File: src/rtl/sync_fifo_flags.sv
`default_nettype none
// +--------------------------------------------------------------------------+
// | sync_fifo_flags: single-clock FIFO with occupancy count, almost flags   |
// | and overflow/underflow pulses. Define SYNC_FIFO_FWFT_EN for FWFT reads. |
// | Rev 1.0                                                                  |
// +--------------------------------------------------------------------------+
module sync_fifo_flags #(
  parameter int WIDTH     = 8,
  parameter int DEPTH     = 16,
  parameter int AF_THRESH = DEPTH - 2,
  parameter int AE_THRESH = 2
) (
  input  logic                     clk,
  input  logic                     rst,
  input  logic                     wr_en,
  input  logic [WIDTH-1:0]         din,
  input  logic                     rd_en,
  output logic [WIDTH-1:0]         dout,
  output logic                     valid,
  output logic                     full,
  output logic                     empty,
  output logic                     almost_full,
  output logic                     almost_empty,
  output logic [$clog2(DEPTH):0]   count,
  output logic                     overflow,
  output logic                     underflow
);

  localparam int AW = $clog2(DEPTH);
  localparam int CW = AW + 1;

  logic [WIDTH-1:0] r_mem [DEPTH];
  logic [AW-1:0]    r_wr_ptr;
  logic [AW-1:0]    r_rd_ptr;
  logic             w_wr_ok;
  logic             w_rd_ok;
  logic [CW-1:0]    w_count_nxt;

  assign w_wr_ok = wr_en && !full;
  assign w_rd_ok = rd_en && !empty;

  always_comb begin
    w_count_nxt = count;
    case ({w_wr_ok, w_rd_ok})
      2'b10:   w_count_nxt = count + 1'b1;
      2'b01:   w_count_nxt = count - 1'b1;
      default: w_count_nxt = count;
    endcase
  end

  // Flags come from the next count so they line up with the count register.
  always_ff @(posedge clk or posedge rst) begin
    if (rst) begin
      r_wr_ptr     <= '0;
      r_rd_ptr     <= '0;
      count        <= '0;
      full         <= 1'b0;
      empty        <= 1'b1;
      almost_full  <= 1'b0;
      almost_empty <= 1'b1;
      overflow     <= 1'b0;
      underflow    <= 1'b0;
    end else begin
      if (w_wr_ok) r_wr_ptr <= r_wr_ptr + 1'b1;
      if (w_rd_ok) r_rd_ptr <= r_rd_ptr + 1'b1;
      count        <= w_count_nxt;
      full         <= (w_count_nxt == CW'(DEPTH));
      empty        <= (w_count_nxt == '0);
      almost_full  <= (w_count_nxt >= CW'(AF_THRESH));
      almost_empty <= (w_count_nxt <= CW'(AE_THRESH));
      overflow     <= wr_en && full;
      underflow    <= rd_en && empty;
    end
  end

  always_ff @(posedge clk) begin
    if (w_wr_ok) r_mem[r_wr_ptr] <= din;
  end

`ifdef SYNC_FIFO_FWFT_EN
  assign dout  = r_mem[r_rd_ptr];
  assign valid = !empty;
`else
  always_ff @(posedge clk or posedge rst) begin
    if (rst) begin
      dout  <= '0;
      valid <= 1'b0;
    end else begin
      if (w_rd_ok) dout <= r_mem[r_rd_ptr];
      valid <= w_rd_ok;
    end
  end
`endif

endmodule
`default_nettype wire

File: config.mk
export PLATFORM = asap7
export DESIGN_NAME = sync_fifo_flags
export DESIGN_NICKNAME = d
export VERILOG_FILES = /design/src/rtl/sync_fifo_flags.sv
export SDC_FILE = /design/constraint.sdc
export NUM_CORES = 1
export LEC_CHECK = 0
export BUFFER_PORTS_ARGS = -buffer_cell BUFx2_ASAP7_75t_R
export CORE_UTILIZATION = 62
export CORNER = TC
export CTS_CLUSTER_DIAMETER = 5
export DETAILED_ROUTE_END_ITERATION = 8
export GPL_ROUTABILITY_DRIVEN = 0
export PLACE_DENSITY_LB_ADDON = 0.1
export SETUP_SLACK_MARGIN = 2.0
export SLEW_MARGIN = 20
export SYNTH_ARGS = -nofsm -noshare
export SYNTH_HDL_FRONTEND = slang
export SYNTH_SLANG_ARGS = --single-unit
File: constraint.sdc
# times in ps, capacitances in fF
create_clock -name clk -period 470 [get_ports clk]
set_input_delay 94 -clock clk [delete_from_list [all_inputs] [get_ports clk]]
set_output_delay 94 -clock clk [all_outputs]
set_load 1 [all_outputs]
==> impl_metrics.json, run 1 <==
{
  "viasPerCell": 7.59,
  "top_usage_layer": "M2",
  "m4_usage_pct": 2.70,
  "start_kind": "register",
  "end_kind": "register",
  "cp_num_buf_inv": 2,
  "maxCapViolations": 0,
  "clk_pin_slew_ps": 17,
  "cts_resized": 0,
  "postRouteAntennaNets": 0,
  "holdCritPathClass": "in -> reg",
  "synth-warning-count": 1,
  "insertion_delay_ps": 85,
  "internal_power_mw": 1.55,
  "max_stage_delay_ps": 75,
  "numClockSinks": 156,
  "p_clk_share_pct": 20.3,
  "wl_per_cell_um": 2.22,
  "finalWirelength_mm": 1.98,
  "die_h_um": 15.1,
  "synth_async_sr_flop_share_pct": 17.9,
  "synth.distinct_cells": 43,
  "drt_first_pass_iters": 4,
  "final_area_um2": 114,
  "grt_overflow_total": 0,
  "max_slew.worst_pin.slew_ps": 178,
  "use_m3_pct": 21.8,
  "p_comb_share_pct": 40.5,
  "port_buffers": 31,
  "hold_viol_final": 0,
  "tns_ps": 0,
  "p_leak_nw": 89.5,
  "grt_pass1_wl_mm": 3.12,
  "fin_crit_sh_pct": 86.5,
  "dieArea_um2": 227,
  "p_seq_share_pct": 39.2,
  "swShare_pct": 31.9,
  "seq_area_um2": 47.9,
  "clockBufferDepth": 2,
  "hpwlAfterDp_mm": 1.29,
  "worstPathRequired_ps": 534,
  "fp-row-count": 48,
  "fmax_mhz": 2460,
  "n_fill_cell": 843,
  "cp_cell_sequence": "NAND2x2, AND2x4, FAx1, INVx1, FAx1, BUFx3, AND5x1, AO21x1, AO211x2, AND3x2",
  "use_m2_pct": 26.2,
  "vias": 6773,
  "outcome": "completed",
  "report.final.slew_viol_count": 0,
  "switchingPower_mw": 0.728,
  "power.density_mw_per_mm2": 20000,
  "syn_to_final_growth_pct": 7.78,
  "fin_crit_ps": 407,
  "timing.final.ws_setup_ps": 63.5,
  "drive_above_1_share_pct": 32.2,
  "mappedNetlistArea_um2": 106,
  "grt_setup_unrepaired": "no",
  "nets": 797,
  "diodes": 0,
  "crit_arrival_ps": 470,
  "core_um2": 169,
  "postCtsSetupRepairBufs": 0,
  "critPathKind": "reg -> reg",
  "die_w_um": 15.1,
  "start_util_pct": 62.8,
  "setup_violations": 0,
  "grt_max_degree": 67,
  "critPathTopFamily": "simple AND/OR/NAND/NOR gates",
  "synth.avg_cell_area_um2": 0.139,
  "cts_hold_buf": 0,
  "route.detailed.drc": 0,
  "vdd_ir_drop_max_uv": 5010,
  "drt_iter0_markers": 173,
  "regToRegSetupSlack_ps": 63,
  "ys_dominant_reg_cell": "DFFHQNx1",
  "ys_seq_area_share_pct": 45.3,
  "grt_usage_pct": 10.9,
  "cts_root_buf": "BUFx4",
  "synth_seq_cells": 156,
  "cts_made_buffers": 17,
  "multi_input_area_um2": 50.3,
  "slowest_stage": "DFFASRHQNx1",
  "fin_skew_ps": 5.89,
  "cp_common_cell": "FAx1",
  "cts_tree": "built",
  "place_area_um2": 107,
  "grt_pass1_vias": 6235,
  "ios": 32,
  "pre_cts_slack_ps": 35.6,
  "relSlewSlack_pct": 44.5,
  "ctsHtreeMaxLevel": 4,
  "crit_path_max_fanout": 9,
  "synthCells": 760
}
[cell usage after synthesis (4+ instances only)]
master	number	area, um2
DFFASRHQNx1	28	10.6
NOR2x1	69	6.04
AO21x1	142	12.4
BUFx3	14	1.22
BUFx2	32	2.33
NAND2x1	68	5.95
AO221x1	16	2.33
OA21x2	67	6.84
NOR2x2	4	0.583
AO222x2	8	1.40
XNOR2x2	7	1.12
AND3x1	8	0.700
AND2x2	74	6.47
OAI21x1	6	0.700
BUFx6f	11	1.60
DFFHQNx1	128	37.3
INVx1	30	1.31
OA22x2	6	0.875
[cell families (layout without fill, tap and decap cells)]
logic type	after synthesis	count (layout)	share of synthesized area [%]
AOI/OAI and AO/OA	251	251	24.1
xor gates and xnor gates	9	9	1.39
adders and majority gates	2	2	0.385
buffers and inverters	94	103	7.19
DFF	156	156	45.3
other	1	28	0.0413
and+or+nand+nor	247	247	21.6
[flip-flops by register name (all words and copies together) (netlist names)]
| name | count |
|---|---|
| underflow | 1 |
| almost_full | 1 |
| full | 1 |
| overflow | 1 |
| empty | 1 |
| r_rd_ptr | 4 |
| almost_empty | 1 |
| r_mem | 128 |
| count | 5 |
| dout | 8 |
| r_wr_ptr | 4 |
| valid | 1 |
[final timing paths]
kind / startpoint / end / cells after the start
setup / recovery: full / almost_empty / 10
hold / removal: wr_en / overflow / 2
setup reg to reg: full / almost_empty / 10
hold reg to reg: r_mem[13][5] / r_mem[13][5] / 2
max in group asynchronous: rst / almost_empty / 3
min in group asynchronous: rst / underflow / 2
[per-layer routing]
layer | vias to the layer above | wire, um
M6 | 0 | 0
M3 | 423 | 962
M4 | 35 | 195
M7 | - | 0
M5 | 0 | 27
M1 | 2567 | -
M2 | 3748 | 792
[area by class of cell]
type / instances / area share [%]
flip-flops and latches: 156 / 42.0
tie cells: 28 / 1.07
inverters: 33 / 1.37
well taps: 96 / 2.45
repair buffers: 38 / 2.52
clock inverters: 8 / 1.09
multi-input cells: 509 / 44.1
clock buffers: 24 / 5.43
[placed cells by master (no fill, tap or decap), types with 8 or more instances in the layout]
cell type	count
AO221x1	16
BUFx10	17
AO222x2	8
AND3x1	8
OA21x2	67
AND2x2	74
INVx1	29
NAND2x1	68
DFFHQNx1	128
AO21x1	142
TIEHIx1	28
BUFx2	31
DFFASRHQNx1	28
NOR2x1	69
[power by group through the flow]
stage | clock (mW) | combinational (mW) | sequential (mW)
floorplan | 0 | 0.867 | 0.870
global placement | 0 | 0.907 | 0.901
detailed placement | 0 | 0.917 | 0.904
CTS | 0.464 | 0.921 | 0.893
global route | 0.475 | 0.965 | 0.905
finish | 0.462 | 0.924 | 0.894
[worst register-to-register path: cells and delay by family (launching register included)]
family	cells	stage delay [ps]
and+or+nand+nor	4	138
DFF	1	75
adders and majority gates	2	74
buffers and inverters	2	53
AOI/OAI and AO/OA	2	47
[through the flow]
step | hold slack, ps | util [%] | total power, mW | cells
3_5_place_dp | 64.1 | 63.3 | 1.82 | 860
2_1_floorplan | 62.8 | - | 1.74 | 787
5_1_grt | 29.8 | 67.7 | 2.35 | 892
4_1_cts | 32.2 | 67.7 | 2.28 | 892
3_3_place_gp | 64.2 | 63.3 | 1.81 | 860
6_report | 33.8 | 67.7 | 2.28 | 892
No activity file was read; power rests on OpenSTA's default activity.
==> run 2: changes to the inputs <==
--- a/config.mk
+++ b/config.mk
@@ -12,6 +12,7 @@
 export DETAILED_ROUTE_END_ITERATION = 8
 export GPL_ROUTABILITY_DRIVEN = 0
 export PLACE_DENSITY_LB_ADDON = 0.1
+export RECOVER_POWER = 50
 export SETUP_SLACK_MARGIN = 2.0
 export SLEW_MARGIN = 20
 export SYNTH_ARGS = -nofsm -noshare
==> impl_metrics.json, run 2 (synthesized netlist as in run 1, its figures left out) <==
{
  "outcome": "completed",
  "whs_endpoint": "overflow",
  "cts_made_buffers": 17,
  "top_usage_layer": "M2",
  "route.detailed.drc": 0,
  "use_m3_pct": 21.8,
  "end_kind": "register",
  "seq_area_um2": 47.9,
  "holdPathStages": 2,
  "setup_violations": 0,
  "final_cell_mix": "142 x AO21x1, 128 x DFFHQNx1, 76 x AND2x2",
  "critPathKind": "reg -> reg",
  "crit_arrival_ps": 467,
  "finalWirelength_mm": 1.97,
  "use_m2_pct": 26.2,
  "holdCritPathClass": "in -> reg",
  "p_leak_nw": 88.7,
  "syn_to_final_growth_pct": 7.18,
  "nets": 797,
  "port_buffers": 31,
  "cp_cell_sequence": "NAND2x2, AND2x4, FAx1, INVx1, FAx1, BUFx3, AND5x1, AO21x1, AO211x2, AND3x2",
  "postRouteAntennaNets": 0,
  "grt_pass1_vias": 6235,
  "r2r_end": "almost_empty",
  "multi_input_area_um2": 49.8,
  "power_mw": 2.27,
  "numClockSinks": 156,
  "fp-row-count": 48,
  "reg.largest.list": "r_mem x128, dout x8, count x5",
  "dieArea_um2": 227,
  "relSlewSlack_pct": 24.9,
  "maxCapViolations": 0,
  "slowest_stage": "DFFASRHQNx1",
  "grt_usage_pct": 10.9,
  "vias": 6706,
  "largest-register": "r_mem",
  "core_um2": 169,
  "hp-start": "wr_en",
  "ios": 32,
  "drt_iter0_markers": 194,
  "grt_setup_unrepaired": "no",
  "r2r_start": "full",
  "n_fill_cell": 850,
  "worstPathRequired_ps": 534,
  "fmax_mhz": 2480,
  "hpwlAfterDp_mm": 1.29,
  "die_h_um": 15.1,
  "regToRegSetupSlack_ps": 66,
  "insertion_delay_ps": 85,
  "diodes": 0,
  "start_kind": "register",
  "critPathTopFamily": "simple AND/OR/NAND/NOR gates",
  "max_stage_delay_ps": 73,
  "cts_resized": 0,
  "crit_path_max_fanout": 9,
  "cp_common_cell": "FAx1",
  "vdd_ir_drop_max_uv": 5000,
  "wl_per_cell_um": 2.21,
  "drive_above_1_share_pct": 31.5,
  "clk_pin_slew_ps": 17,
  "ctsHtreeMaxLevel": 4,
  "cts_root_buf": "BUFx4",
  "tns_ps": 0,
  "drt_first_pass_iters": 4,
  "max_slew.worst_pin.slew_ps": 240,
  "fin_skew_ps": 5.80,
  "cts_hold_buf": 0,
  "fin_crit_sh_pct": 85.9,
  "start_util_pct": 62.8,
  "report.final.slew_viol_count": 0,
  "grt_pass1_wl_mm": 3.12,
  "die_w_um": 15.1,
  "mostFrequentLayoutCell": "AO21x1",
  "grt_overflow_total": 0,
  "rr_worst_depth": 10,
  "hold_viol_final": 0,
  "viasPerCell": 7.52,
  "cp_num_buf_inv": 2,
  "postCtsSetupRepairBufs": 0,
  "fin_crit_ps": 404,
  "power.density_mw_per_mm2": 20000,
  "clockBufferDepth": 2,
  "largest_reg_flops": 128,
  "grt_max_degree": 67,
  "m4_usage_pct": 2.70,
  "cts_tree": "built"
}
## run 2: routing by layer
layer	vias up	wire, um
M4	43	199
M5	0	35
M7	-	0
M6	0	0
M1	2567	-
M2	3684	786
M3	412	952
## run 2: how the worst max path moves through the flow
stage                from            to  slack [ps]  cells after the start
floorplan           rd_en  almost_empty          65                     10
global placement    wr_en         empty          47                     11
detailed placement  wr_en  almost_empty          36                     11
CTS                  full  almost_empty          64                     10
global route         full  almost_empty          54                     10
finish               full  almost_empty          66                     10
## run 2: layout make-up
| type | count | area share (%) |
|---|---|---|
| inverters | 33 | 1.34 |
| repair buffers | 38 | 2.48 |
| tie cells | 28 | 1.08 |
| well taps | 96 | 2.47 |
| clock inverters | 8 | 1.09 |
| flip-flops and latches | 156 | 42.2 |
| clock buffers | 24 | 5.46 |
| multi-input cells | 509 | 43.9 |
## run 2: metrics by stage
step	setup WS [ps]	cell area (um2)	util [%]	hold WS [ps]	instances
after detailed placement	35.6	107	63.3	64.1	860
after global routing	54.0	114	67.3	29.0	892
after CTS	64.3	114	67.7	32.2	892
after floorplan	64.8	107	-	62.8	787
after global placement	46.7	107	63.3	64.2	860
final	66.1	114	67.3	33.1	892
## run 2: report_power, final
| part | switching, mW | internal [mW] | leakage, nW |
|---|---|---|---|
| Sequential | 0.148 | 0.743 | 34.0 |
| Clock | 0.167 | 0.295 | 10.7 |
| Combinational | 0.407 | 0.513 | 44.0 |
| Total | 0.722 | 1.55 | 88.7 |
==> run 3: changes to the inputs <==
--- a/config.mk
+++ b/config.mk
@@ -5,6 +5,7 @@
 export SDC_FILE = /design/constraint.sdc
 export NUM_CORES = 1
 export LEC_CHECK = 0
+export ABC_AREA = 1
 export BUFFER_PORTS_ARGS = -buffer_cell BUFx2_ASAP7_75t_R
 export CORE_UTILIZATION = 62
 export CORNER = TC
==> impl_metrics.json, run 3 <==
{
  "grt_setup_unrepaired": "no",
  "drt_first_pass_iters": 4,
  "wl_m3_mm": 1.11,
  "synth-warning-count": 1,
  "holdWs_ps": 27.0,
  "power_mw": 2.24,
  "crit_start": "empty",
  "crit_arrival_ps": 471,
  "drive_above_1_share_pct": 17.5,
  "viasPerCell": 6.92,
  "r2r_end": "almost_empty",
  "nets": 902,
  "cp-endpoint": "almost_empty",
  "p_leak_nw": 93.4,
  "yosysMostFrequentCell": "OAI21x1",
  "dieArea_um2": 253,
  "internal_power_mw": 1.34,
  "maxCapViolations": 0,
  "synth_largest_area_cell": "DFFHQNx1",
  "n_fill_cell": 1005,
  "cts_resized": 0,
  "switchingPower_mw": 0.902,
  "synth_top_cell_area_share_pct": 31.1,
  "report.final.slew_viol_count": 0,
  "p_seq_share_pct": 41.6,
  "mappedNetlistArea_um2": 120,
  "critPathKind": "reg -> reg",
  "worstPathRequired_ps": 541,
  "grt_pass1_wl_mm": 3.28,
  "insertion_delay_ps": 88,
  "crit_path_max_fanout": 5,
  "route.detailed.drc": 0,
  "finalWirelength_mm": 2.04,
  "synth.avg_cell_area_um2": 0.139,
  "synth_async_sr_flop_share_pct": 17.9,
  "synthTopCellsByArea": "DFFHQNx1 31%, OAI21x1 14%, DFFASRHQNx1 8.8%",
  "p_clk_share_pct": 15.8,
  "synthCells": 864,
  "rr_worst_depth": 13,
  "fp-row-count": 51,
  "max_slew.worst_pin.slew_ps": 197,
  "postCtsSetupRepairBufs": 0,
  "grt_max_degree": 69,
  "holdCritPathClass": "in -> reg",
  "start_util_pct": 62.8,
  "relSlewSlack_pct": 38.4,
  "hpwlAfterDp_mm": 1.43,
  "ys_seq_area_share_pct": 39.9,
  "ctsHtreeMaxLevel": 4,
  "final_cell_mix": "149 x OAI21x1, 128 x DFFHQNx1, 116 x INVx1",
  "wl_m2_um": 779,
  "syn_to_final_growth_pct": 2.66,
  "swShare_pct": 40.2,
  "postRouteAntennaNets": 0,
  "wl_per_cell_um": 2.04,
  "fin_skew_ps": 9.05,
  "die_h_um": 15.9,
  "end_kind": "register",
  "die_w_um": 15.9,
  "largest_reg_flops": 128,
  "cts_root_buf": "BUFx4",
  "fmax_mhz": 2500,
  "ys_dominant_reg_cell": "DFFHQNx1",
  "place_area_um2": 119,
  "drt_iter0_markers": 96,
  "diodes": 0,
  "cts_hold_buf": 0,
  "r2r_start": "empty",
  "dr_wl_m4_um": 116,
  "p_comb_share_pct": 42.6,
  "synth_seq_cells": 156,
  "numClockSinks": 156,
  "ios": 32,
  "clockBufferDepth": 2,
  "mostFrequentLayoutCell": "OAI21x1",
  "cts_made_buffers": 17,
  "grt_usage_pct": 10.4,
  "tns_ps": 0,
  "grt_overflow_total": 0,
  "setup_violations": 0,
  "vias": 6941,
  "synth_commonest_cells": "149 x OAI21x1, 128 x DFFHQNx1, 114 x INVx1",
  "final_area_um2": 123,
  "outcome": "completed",
  "clk_pin_slew_ps": 17,
  "vdd_ir_drop_max_uv": 5570,
  "fin_crit_ps": 401,
  "cts_tree": "built",
  "largest-register": "r_mem",
  "fin_crit_sh_pct": 85.2,
  "port_buffers": 31,
  "final_core_util_pct": 64.5,
  "reg.largest.list": "r_mem x128, dout x8, count x5",
  "hold_viol_final": 0,
  "grt_pass1_vias": 6694,
  "core_um2": 191,
  "regToRegSetupSlack_ps": 69,
  "start_kind": "register",
  "synth.distinct_cells": 34,
  "power.density_mw_per_mm2": 18200
}
## run 3: changes by cell type after synthesis, moves of 27 or more
cell     delta
AND2x2     -52
AO21x1    -112
AOI21x1    +84
INVx1      +84
NAND2x2    +27
OA21x2     -67
OAI21x1   +143
## run 3: final cells by class
class	count	area [um2]	area share [%]
Multi-Input combinational cell	517	56.7	46.1
Sequential cell	156	47.9	38.9
Tap cell	102	2.97	2.41
Inverter	120	5.37	4.35
Timing Repair Buffer	48	3.86	3.14
Clock buffer	25	4.48	3.63
Tie cell	28	1.22	0.994
Clock inverter	7	0.627	0.509
## run 3: worst min path at each step
stage | from | end | slack, ps | cells after the start
finish | wr_en | overflow | 27 | 2
global route | wr_en | overflow | 21 | 2
CTS | wr_en | overflow | 29 | 2
detailed placement | r_mem[2][0] | r_mem[2][0] | 52 | 1
global placement | r_mem[2][6] | r_mem[2][6] | 51 | 1
floorplan | r_mem[2][6] | r_mem[2][6] | 50 | 1
## run 3: through the flow
stage                     setup slack (ps)  cells
after global placement                49.8    969
after CTS                             77.6   1001
final                                 69.5   1003
after global routing                  52.2   1003
after detailed placement              39.0    969
after floorplan                       79.8    891
## run 3: critical path, stage by stage (launching register included)
cell	delay (ps)
DFFASRHQNx1	70
NAND2x2	20
INVx1	23
NAND2x1	23
INVx1	24
FAx1	43
INVx1	24
FAx1	36
INVx1	19
OAI21x1	15
NAND2x1	18
XOR2x2	43
OAI21x1	14
NOR2x1	11
## run 3: cell families (layout without fill, tap and decap cells)
kind of cell | count (synthesis) | after routing | synth area share (%)
AO/OA/AOI/OAI | 284 | 284 | 27.2
flip-flops | 156 | 156 | 39.9
other | 1 | 28 | 0.0364
adder cells (fa/ha/maj) | 2 | 2 | 0.340
buffers and inverters | 190 | 200 | 12.2
XOR/XNOR | 12 | 12 | 1.60
AND/OR/NAND/NOR | 219 | 219 | 18.7
## run 3: power by group through the flow
stage | sequential (mW) | combinational, mW | clock [mW]
CTS | 0.936 | 0.968 | 0.356
detailed placement | 0.949 | 0.966 | 0
floorplan | 0.918 | 0.910 | 0
global placement | 0.944 | 0.953 | 0
finish | 0.932 | 0.957 | 0.355
global route | 0.945 | 1.01 | 0.369
## run 3: metal layers
layer,GRT usage [%],part of all wire [%],vias to the layer above
M1,-,-,2763
M5,2.15,1.7,0
M2,23.2,38,3900
M3,22.8,54,236
M4,2.45,5.7,42
M6,0,0,0
M7,0,0,-
